===== config.mk =====
export PLATFORM = asap7
export DESIGN_NAME = tt_sweep_ctrl
export DESIGN_NICKNAME = d
export VERILOG_FILES = /design/src/rtl/tt_sweep_ctrl.sv
export SDC_FILE = /design/constraint.sdc
export NUM_CORES = 1
export LEC_CHECK = 0
export ABC_AREA = 1
export BUFFER_PORTS_ARGS = -buffer_cell BUFx2_ASAP7_75t_R
export CAP_MARGIN = 10
export CORE_MARGIN = 1
export CORE_UTILIZATION = 59
export CORNER = TC
export DETAILED_ROUTE_END_ITERATION = 16
export GPL_TIMING_DRIVEN = 0
export PLACE_DENSITY_LB_ADDON = 0.2
export SKIP_CTS_REPAIR_TIMING = 1
export SYNTH_ARGS = -nofsm -noshare
export SYNTH_HDL_FRONTEND = slang
export SYNTH_SLANG_ARGS = --single-unit

===== constraint.sdc =====
# times in ps, capacitances in fF
create_clock -name clk -period 319 [get_ports clk]
set_clock_uncertainty 20 [all_clocks]
set_input_delay 47.85 -clock clk [delete_from_list [all_inputs] [get_ports clk]]
set_output_delay 47.85 -clock clk [all_outputs]
set_load 1 [all_outputs]

===== src/rtl/tt_sweep_ctrl.sv =====
// tt_sweep_ctrl: steps a 3-input gate through all eight input rows, holds each
// row for SETTLE_CYCLES clocks, samples the gate output and compares the
// captured truth table against EXPECTED.
module tt_sweep_ctrl #(
    parameter int unsigned SETTLE_CYCLES = 4,
    parameter logic [7:0]  EXPECTED      = 8'h8B
) (
    input  logic       clk,
    input  logic       rst_n,
    input  logic       start,
    input  logic       abort,
    input  logic       dut_out,
    output logic       in1,
    output logic       in2,
    output logic       in3,
    output logic       busy,
    output logic       done,
    output logic       pass,
    output logic [7:0] captured,
    output logic [3:0] fail_cnt,
    output logic [2:0] first_fail
);

    typedef enum logic [1:0] {
        IDLE  = 2'd0,
        APPLY = 2'd1,
        DONE  = 2'd2
    } state_t;

    localparam logic [7:0] RELOAD = 8'(SETTLE_CYCLES - 1);

    state_t     state_q, state_d;
    logic [2:0] row_q, row_d;
    logic [7:0] cnt_q, cnt_d;
    logic [7:0] captured_q, captured_d;
    logic [3:0] fail_cnt_q, fail_cnt_d;
    logic [2:0] first_fail_q, first_fail_d;
    logic       pass_q, pass_d;
    logic       mismatch;

    // State and result registers, synchronous active-low reset
    always_ff @(posedge clk) begin
        if (!rst_n) begin
            state_q      <= IDLE;
            row_q        <= '0;
            cnt_q        <= '0;
            captured_q   <= '0;
            fail_cnt_q   <= '0;
            first_fail_q <= '0;
            pass_q       <= 1'b0;
        end else begin
            state_q      <= state_d;
            row_q        <= row_d;
            cnt_q        <= cnt_d;
            captured_q   <= captured_d;
            fail_cnt_q   <= fail_cnt_d;
            first_fail_q <= first_fail_d;
            pass_q       <= pass_d;
        end
    end

    // Next-state: sweep sequencing, row capture and mismatch bookkeeping
    always_comb begin
        state_d      = state_q;
        row_d        = row_q;
        cnt_d        = cnt_q;
        captured_d   = captured_q;
        fail_cnt_d   = fail_cnt_q;
        first_fail_d = first_fail_q;
        pass_d       = pass_q;
        mismatch     = 1'b0;

        case (state_q)
            IDLE: begin
                // abort has priority over start so a simultaneous request is dropped
                if (start && !abort) begin
                    state_d      = APPLY;
                    row_d        = '0;
                    cnt_d        = RELOAD;
                    captured_d   = '0;
                    fail_cnt_d   = '0;
                    first_fail_d = '0;
                    pass_d       = 1'b0;
                end
            end
            APPLY: begin
                if (abort) begin
                    // partial results are kept; only pass is forced low
                    state_d = IDLE;
                    row_d   = '0;
                    cnt_d   = '0;
                    pass_d  = 1'b0;
                end else if (cnt_q != 8'd0) begin
                    cnt_d = cnt_q - 8'd1;
                end else begin
                    captured_d[3'd7 - row_q] = dut_out;
                    mismatch = (dut_out != EXPECTED[3'd7 - row_q]);
                    if (mismatch) begin
                        // at most eight rows are visited, so this never exceeds 8
                        fail_cnt_d = fail_cnt_q + 4'd1;
                        if (fail_cnt_q == 4'd0) begin
                            first_fail_d = row_q;
                        end
                    end
                    if (row_q != 3'd7) begin
                        row_d = row_q + 3'd1;
                        cnt_d = RELOAD;
                    end else begin
                        state_d = DONE;
                        row_d   = '0;
                        pass_d  = (fail_cnt_d == 4'd0);
                    end
                end
            end
            DONE: begin
                state_d = IDLE;
                if (abort) begin
                    pass_d = 1'b0;
                end
            end
            default: begin
                state_d = IDLE;
            end
        endcase
    end

    // Output decode: gate inputs are only driven while a row is applied
    always_comb begin
        {in1, in2, in3} = (state_q == APPLY) ? row_q : 3'b000;
        busy            = (state_q == APPLY);
        done            = (state_q == DONE);
        pass            = pass_q;
        captured        = captured_q;
        fail_cnt        = fail_cnt_q;
        first_fail      = first_fail_q;
    end

endmodule


===== asap7_excerpts/config.mk =====
# From asap7/config.mk (excerpt)
# The design's config.mk overrides what is set with ?=.
export DONT_USE_CELLS          = *x1p*_ASAP7* *xp*_ASAP7*
export DONT_USE_CELLS          += SDF* ICG*
export IO_PLACER_H             ?= M4
export IO_PLACER_V             ?= M5
export PLACE_DENSITY ?= 0.60
export MIN_ROUTING_LAYER       ?= M2
export MIN_CLK_ROUTING_LAYER   ?= M4
export MAX_ROUTING_LAYER       ?= M7

===== asap7_excerpts/tech.lef =====
# From asap7/lef/asap7_tech_1x_201209.lef (excerpt)
LAYER M1
  TYPE ROUTING ;
  DIRECTION VERTICAL ;
  PITCH 0.036 ;
  WIDTH 0.018 ;
END M1
LAYER M2
  TYPE ROUTING ;
  DIRECTION HORIZONTAL ;
  WIDTH 0.018 ;
  PITCH 0.045 0.036 ;
END M2
LAYER M3
  TYPE ROUTING ;
  DIRECTION VERTICAL ;
  PITCH 0.036 ;
  WIDTH 0.018 ;
END M3
LAYER M4
  TYPE ROUTING ;
  DIRECTION HORIZONTAL ;
  PITCH 0.048 ;
  WIDTH 0.024 ;
END M4
LAYER M5
  TYPE ROUTING ;
  DIRECTION VERTICAL ;
  PITCH 0.048 ;
  WIDTH 0.024 ;
END M5
LAYER M6
  TYPE ROUTING ;
  DIRECTION HORIZONTAL ;
  PITCH 0.064 ;
  WIDTH 0.032 ;
END M6
LAYER M7
  TYPE ROUTING ;
  DIRECTION VERTICAL ;
  PITCH 0.064 ;
  WIDTH 0.032 ;
  TYPE ROUTING ;
  DIRECTION VERTICAL ;
END M7
# From asap7/lef/asap7sc7p5t_28_R_1x_220121a.lef (excerpt)
SITE asap7sc7p5t
  CLASS CORE ;
  SIZE 0.054 BY 0.270 ;
END asap7sc7p5t

===== asap7_excerpts/setRC.tcl =====
# From asap7/setRC.tcl (excerpt)
# Resistance in kohm and capacitance in fF, per um of wire. Final timing uses extracted values instead.
set_layer_rc -layer M2 -resistance 4.62311E-02 -capacitance 1.84542E-01
set_layer_rc -layer M3 -resistance 3.63251E-02 -capacitance 1.53955E-01
set_layer_rc -layer M4 -resistance 2.03083E-02 -capacitance 1.89434E-01
set_layer_rc -layer M5 -resistance 1.93005E-02 -capacitance 1.71593E-01
set_layer_rc -layer M6 -resistance 1.18619E-02 -capacitance 1.76146E-01
set_layer_rc -layer M7 -resistance 1.25311E-02 -capacitance 1.47030E-01
set_wire_rc -signal -resistance 3.23151E-02 -capacitance 1.73323E-01
set_wire_rc -clock -resistance 5.13971E-02 -capacitance 1.44549E-01

===== asap7_excerpts/cells.lib =====
/* Excerpt of the cell library that the flow read, with its values unchanged. It holds, for a
   selection of cell families, the type with the most total area after synthesis. Some cells of the
   worst setup path after synthesis are included. Some of that path's arcs have their delay table,
   with only the index points near the path's slews and loads. Of an arc's conditions, only those
   that set its delay on the path are kept. All files have the units and conditions of the first.
   Other cells, attributes and tables are omitted. */
/* asap7/lib/NLDM/asap7sc7p5t_AO_RVT_TT_nldm_211120.lib.gz */
library (asap7sc7p5t_AO_RVT_TT_nldm_211120) {
  delay_model : table_lookup;
  capacitive_load_unit (1,ff);
  leakage_power_unit : "1pW";
  time_unit : "1ps";
  voltage_unit : "1V";
  input_threshold_pct_fall : 50;
  input_threshold_pct_rise : 50;
  nom_temperature : 25;
  nom_voltage : 0.7;
  output_threshold_pct_fall : 50;
  output_threshold_pct_rise : 50;
  slew_lower_threshold_pct_fall : 10;
  slew_lower_threshold_pct_rise : 10;
  slew_upper_threshold_pct_fall : 90;
  slew_upper_threshold_pct_rise : 90;
  operating_conditions (PVT_0P7V_25C) {
    process : 1;
    temperature : 25;
    voltage : 0.7;
  }
  cell (AOI21x1_ASAP7_75t_R) {
    area : 0.11664;
    leakage_power () {
      value : 126.959;
    }
    pin (Y) {
      direction : output;
      function : "(!A1 * !B) + (!A2 * !B)";
    }
    pin (A1) {
      direction : input;
      capacitance : 1.11252;
    }
    pin (A2) {
      direction : input;
      capacitance : 0.963289;
    }
    pin (B) {
      direction : input;
      capacitance : 1.13437;
    }
  }
}
/* asap7/lib/NLDM/asap7sc7p5t_INVBUF_RVT_TT_nldm_220122.lib.gz */
library (asap7sc7p5t_INVBUF_RVT_TT_nldm_211120) {
  lu_table_template (delay_template_7x7_x1) {
    variable_1 : input_net_transition;
    variable_2 : total_output_net_capacitance;
  }
  cell (INVx2_ASAP7_75t_R) {
    area : 0.05832;
    pin (Y) {
      direction : output;
      function : "!A";
      timing () {
        related_pin : "A";
        timing_sense : negative_unate;
        timing_type : combinational;
        cell_rise (delay_template_7x7_x1) {
          index_1 ("40, 80");
          index_2 ("2.88, 5.76, 11.52");
          values ( \
            "20.0835, 27.8112, 39.6002", \
            "27.2426, 38.1003, 53.869" \
          );
        }
        cell_fall (delay_template_7x7_x1) {
          index_1 ("10, 20, 40, 80");
          index_2 ("2.88, 5.76");
          values ( \
            "9.83937, 14.5092", \
            "12.9774, 18.1067", \
            "17.2747, 24.2315", \
            "22.9061, 32.6405" \
          );
        }
      }
    }
    pin (A) {
      direction : input;
      capacitance : 1.19281;
    }
  }
}
/* asap7/lib/NLDM/asap7sc7p5t_OA_RVT_TT_nldm_211120.lib.gz */
library (asap7sc7p5t_OA_RVT_TT_nldm_211120) {
  lu_table_template (delay_template_7x7_x1) {
    variable_1 : input_net_transition;
    variable_2 : total_output_net_capacitance;
  }
  cell (OAI21x1_ASAP7_75t_R) {
    area : 0.11664;
    leakage_power () {
      value : 140.085;
    }
    pin (Y) {
      direction : output;
      function : "(!A1 * !A2) + (!B)";
      timing () {
        related_pin : "B";
        timing_sense : negative_unate;
        timing_type : combinational;
        when : "(!A1 * A2)";
        cell_rise (delay_template_7x7_x1) {
          index_1 ("20, 40");
          index_2 ("0.72, 1.44");
          values ( \
            "10.0604, 12.2765", \
            "13.3827, 16.5399" \
          );
        }
      }
    }
    pin (A1) {
      direction : input;
      capacitance : 1.1124;
    }
    pin (A2) {
      direction : input;
      capacitance : 0.952497;
    }
    pin (B) {
      direction : input;
      capacitance : 1.25069;
    }
  }
}
/* asap7/lib/NLDM/asap7sc7p5t_SEQ_RVT_TT_nldm_220123.lib */
library (asap7sc7p5t_SEQ_RVT_TT_nldm_220123) {
  lu_table_template (delay_template_7x7) {
    variable_1 : input_net_transition;
    variable_2 : total_output_net_capacitance;
  }
  cell (DFFHQNx1_ASAP7_75t_R) {
    area : 0.2916;
    leakage_power () {
      value : 229.737;
    }
    pin (QN) {
      direction : output;
      function : "IQN";
      timing () {
        related_pin : "CLK";
        timing_sense : non_unate;
        timing_type : rising_edge;
        cell_fall (delay_template_7x7) {
          index_1 ("5, 10");
          index_2 ("1.44, 2.88, 5.76");
          values ( \
            "50.6291, 58.9449, 71.3712", \
            "52.3665, 60.6831, 73.1098" \
          );
        }
      }
    }
    pin (CLK) {
      direction : input;
      capacitance : 0.474736;
    }
    pin (D) {
      direction : input;
      capacitance : 0.558822;
    }
    ff (IQN,IQNN) {
      clocked_on : "CLK";
      next_state : "!D";
    }
  }
}
/* asap7/lib/NLDM/asap7sc7p5t_SIMPLE_RVT_TT_nldm_211120.lib.gz */
library (asap7sc7p5t_SIMPLE_RVT_TT_nldm_211120) {
  lu_table_template (delay_template_7x7_x1) {
    variable_1 : input_net_transition;
    variable_2 : total_output_net_capacitance;
  }
  cell (AND3x2_ASAP7_75t_R) {
    area : 0.10206;
    pin (Y) {
      direction : output;
      function : "(A * B * C)";
      timing () {
        related_pin : "A";
        timing_sense : positive_unate;
        timing_type : combinational;
        cell_rise (delay_template_7x7_x1) {
          index_1 ("10, 20, 40");
          index_2 ("1.44, 2.88, 5.76");
          values ( \
            "28.2226, 32.5626, 39.611", \
            "31.0709, 35.2807, 42.2934", \
            "36.7671, 40.9843, 48.0089" \
          );
        }
      }
    }
    pin (A) {
      direction : input;
      capacitance : 0.590458;
    }
    pin (B) {
      direction : input;
      capacitance : 0.550805;
    }
    pin (C) {
      direction : input;
      capacitance : 0.584114;
    }
  }
  cell (NOR2x2_ASAP7_75t_R) {
    area : 0.1458;
    pin (Y) {
      direction : output;
      function : "(!A * !B)";
      timing () {
        related_pin : "B";
        timing_sense : negative_unate;
        timing_type : combinational;
        cell_fall (delay_template_7x7_x1) {
          index_1 ("10, 20, 40");
          index_2 ("2.88, 5.76, 11.52");
          values ( \
            "11.6296, 16.5004, 25.9813", \
            "14.945, 20.0166, 29.4381", \
            "19.7415, 26.3428, 36.6075" \
          );
        }
      }
    }
    pin (A) {
      direction : input;
      capacitance : 1.93079;
    }
    pin (B) {
      direction : input;
      capacitance : 2.05083;
    }
  }
}

**Use of the excerpt's cells after synthesis**

Cells by type:

| cell type | number | area of all instances (sq um) |
|---|---|---|
| DFFHQNx1 | 29 | 8.456 |
| AOI21x1 | 24 | 2.799 |
| OAI21x1 | 24 | 2.799 |
| NOR2x2 | 3 | 0.437 |
| INVx2 | 7 | 0.408 |
| AND3x2 | 1 | 0.102 |
| other types (21) | 163 | 14.507 |
| total | 251 | 29.510 |

**Worst setup path after synthesis, arc by arc**

Ideal clock, no wire load.

- Kind: reg-to-reg
- Launch clock arrival: 0.0 ps

Arcs:

| cell type | arc | edges | slew at the input (ps) | fanout | load capacitance (fF) | cell delay (ps) | arrival at the output (ps) |
|---|---|---|---|---|---|---|---|
| DFFHQNx1 | CLK->QN | rise->fall | 0.0 | 3 | 4.04 | 62.2 | 62.2 |
| INVx2 | A->Y | fall->rise | 42.3 | 7 | 5.13 | 26.7 | 88.9 |
| AND3x2 | A->Y | rise->rise | 31.6 | 5 | 5.04 | 43.9 | 132.8 |
| INVx2 | A->Y | rise->fall | 30.2 | 3 | 3.18 | 15.8 | 148.6 |
| NOR3x1 | B->Y | fall->rise | 17.4 | 2 | 2.58 | 22.2 | 170.8 |
| NOR2x2 | B->Y | rise->fall | 32.3 | 8 | 7.30 | 26.6 | 197.3 |
| OAI21x1 | B->Y | fall->rise | 32.3 | 1 | 0.59 | 11.6 | 208.9 |
| AND3x1 | A->Y | rise->rise | 14.7 | 1 | 0.56 | 23.7 | 232.6 |

- Arrival time: 232.6 ps
- Required time: 278.7 ps
- Setup slack: 46.1 ps

==> impl_results.md <==
* Worst Path Max Fanout at 10
* Post-route ant nets at 0
* Routed via count at 2,022
* CP endpoint kind: output port
* 1st-iter DRT viols at 12
* Later-pin clock latency in the skew report at 51 ps
* Initial Utilization at 62.3%
* DRC Markers at 0
* Flops & latches, synth at 29
* Die W at 9.07 um
* Netlist cell types at 27
* Max incr delay on CP at 57 ps
* Status: finished clean
* Fillers at 284
* Seq/Total Area, Yosys at 28.7%
* First-pass GRT wire length at 832 um
* Drt first pass iters at 2
* Netlist Area Pre-Place at 29.5 um^2
* Rel. slew slack at 78.7%
* Final WL at 483 um
* Hold Crit Class: input pin to flip-flop
* Final min period at 298 ps
* Worst VDD drop at 1690 uV
* Mapped Nets at 256
* CTS sink cnt at 29
* RePlAce Congestion at 0.511
* PwrDens at 7580 nW/um^2
* Vias in the first global route at 1,945
* Slew Limit Fails at 0
* Area of the multi-input gates at 18.2 um^2
* Row count at 25
* CP dominant cell by count: BUFx2
* Worst-path clk slew at 30 ps
* Die area at 82.3 um^2
* Worst slew pin tran at 68.1 ps
* Commonest non-fill, non-tap cells in the layout: BUFx2, INVx1, DFFHQNx1
* Final setup viols at 0
* Period utilization at 93.5%
* Cell count after synthesis at 251
* Tot GR Track Use at 8.13%
* Final Hold Vio Count at 0
* Layout area overhead at 13.0%
* H-tree lvl count at 2
* Reg area at 8.46 um^2
* Static leakage at 0.0306 uW
* Worst Path Required at 251 ps
* Kind of critical path: flip-flop to output port
* Share of cells above drive strength 1 at 34.3%
* Grt ovf at 0
* RSZ-0062 raised after global routing: false
* IO Count at 26
* CTS Buf Count at 5
* Fmax at 3350 MHz
* Drt wl/cell at 1.45 um
* Chip height at 9.07 um
* Commonest non-fill, non-tap cell in the layout: BUFx2
* Final Total Pwr at 253 uW
* Largest net degree at the start of global routing at 11
* CTS root buffer: BUFx2
* Arr. time, crit path at 230 ps
* Total number of yosys warnings at 1
* Final layout net count at 287
* Critical Path Start Type: flip-flop
* Setup TNS at 0 ps
* Syn avg cell area at 0.118 um^2
* CTS tree: built
* Core Area at 47.4 um^2
* Worst-case clock buffer depth at 2
* Final HPWL DP at 387 um
* Avg Vias per Cell at 6.07
* Slowest CP cell: DFFHQNx1
* # port buffers at 24
* Max_cap viols at 0
* Worst-path cell chain: BUFx6f, INVx1, NOR2x1, BUFx2, BUFx2
* ANT cells at 0
[worst paths after layout]
path / cells past startpoint / endpoint / slack (ps) / from
hold reg to reg: 3 / captured[4]$_SDFFE_PN0P_ / 43 / captured[4]$_SDFFE_PN0P_
hold / removal: 3 / fail_cnt[2]$_SDFFE_PN0P_ / 14 / rst_n
setup reg to reg: 7 / cnt_q[3]$_SDFFE_PN0P_ / 28 / state_q[0]$_SDFFE_PN0P_
setup / recovery: 5 / busy / 21 / state_q[1]$_SDFFE_PN0P_
[critical path: cells and delay by family (launching register included)]
family | cells | cell delay, ps
buffers and inverters | 4 | 105
DFF | 1 | 57
and+or+nand+nor | 1 | 14
[cell type report]
cell class	count	share of cell area, %
inverters	39	5.51
clock buffers	7	1.66
multi-input cells	173	54.4
clock inverters	1	0.219
plain buffers	10	3.19
repair buffers	24	5.25
flip-flops and latches	29	25.4
well taps	50	4.37
[flip-flops by register name, summed over array words and instances, names as in the netlist]
name / cells
captured: 8
cnt_q: 8
fail_cnt: 4
first_fail: 3
row_q: 3
state_q: 2
pass: 1
[per-stage QoR]
stage                     area, um^2  util, %  hold WS (ps)  setup WS, ps  instances
after detailed placement        32.7     69.0          43.7          29.6        325
after global placement          32.7     69.0          43.1          30.6        325
after global routing            33.3     70.4          10.5          10.8        333
after floorplan                 29.5        -          43.1          46.1        251
final                           33.3     70.4          14.3          20.7        333
after CTS                       33.3     70.4          12.4          20.4        333
[synth_stat cells, drive strengths merged]
master	count	area share [%]
NOR2	29	9.2
OA211	2	0.79
XOR2	3	1.6
OR4	1	0.35
AO21	8	2.4
AOI21	24	9.5
XNOR2	2	1.1
DFFHQN	29	29
NAND3	3	1.6
AND2	17	5.6
BUF	10	3.6
OAI21	24	9.5
INV	39	6.2
AND3	8	2.4
NAND2	27	8.8
NOR3	2	1.1
OA21	14	4.8
OR3	9	2.7
[kinds of logic after synthesis]
| family | Yosys count | synth area share, % |
|---|---|---|
| xor gates and xnor gates | 5 | 2.72 |
| and+or+nand+nor | 96 | 31.8 |
| DFF | 29 | 28.7 |
| AOI/OAI and AO/OA | 72 | 27.0 |
| buffers and inverters | 49 | 9.83 |
[routing by layer]
metal | GRT usage [%] | share of wire, % | vias up | wire [um]
M7 | 0 | 0 | - | 0
M6 | 0 | 0 | 0 | 0
M5 | 2.65 | 3.1 | 0 | 15
M4 | 2.84 | 6.8 | 19 | 33
M3 | 16.5 | 49 | 65 | 239
M2 | 17.4 | 41 | 1075 | 196
M1 | - | - | 863 | -
[report_power, final]
| group | switching (uW) | internal (uW) | leakage [uW] | total [uW] |
|---|---|---|---|---|
| combinational | 43.4 | 28.2 | 0.0236 | 71.7 |
| clock | 39.3 | 25.9 | 0.000622 | 65.3 |
| sequential | 3.83 | 112 | 0.00640 | 116 |
| total | 86.6 | 166 | 0.0306 | 253 |
(Power assumes the default switching activity.)
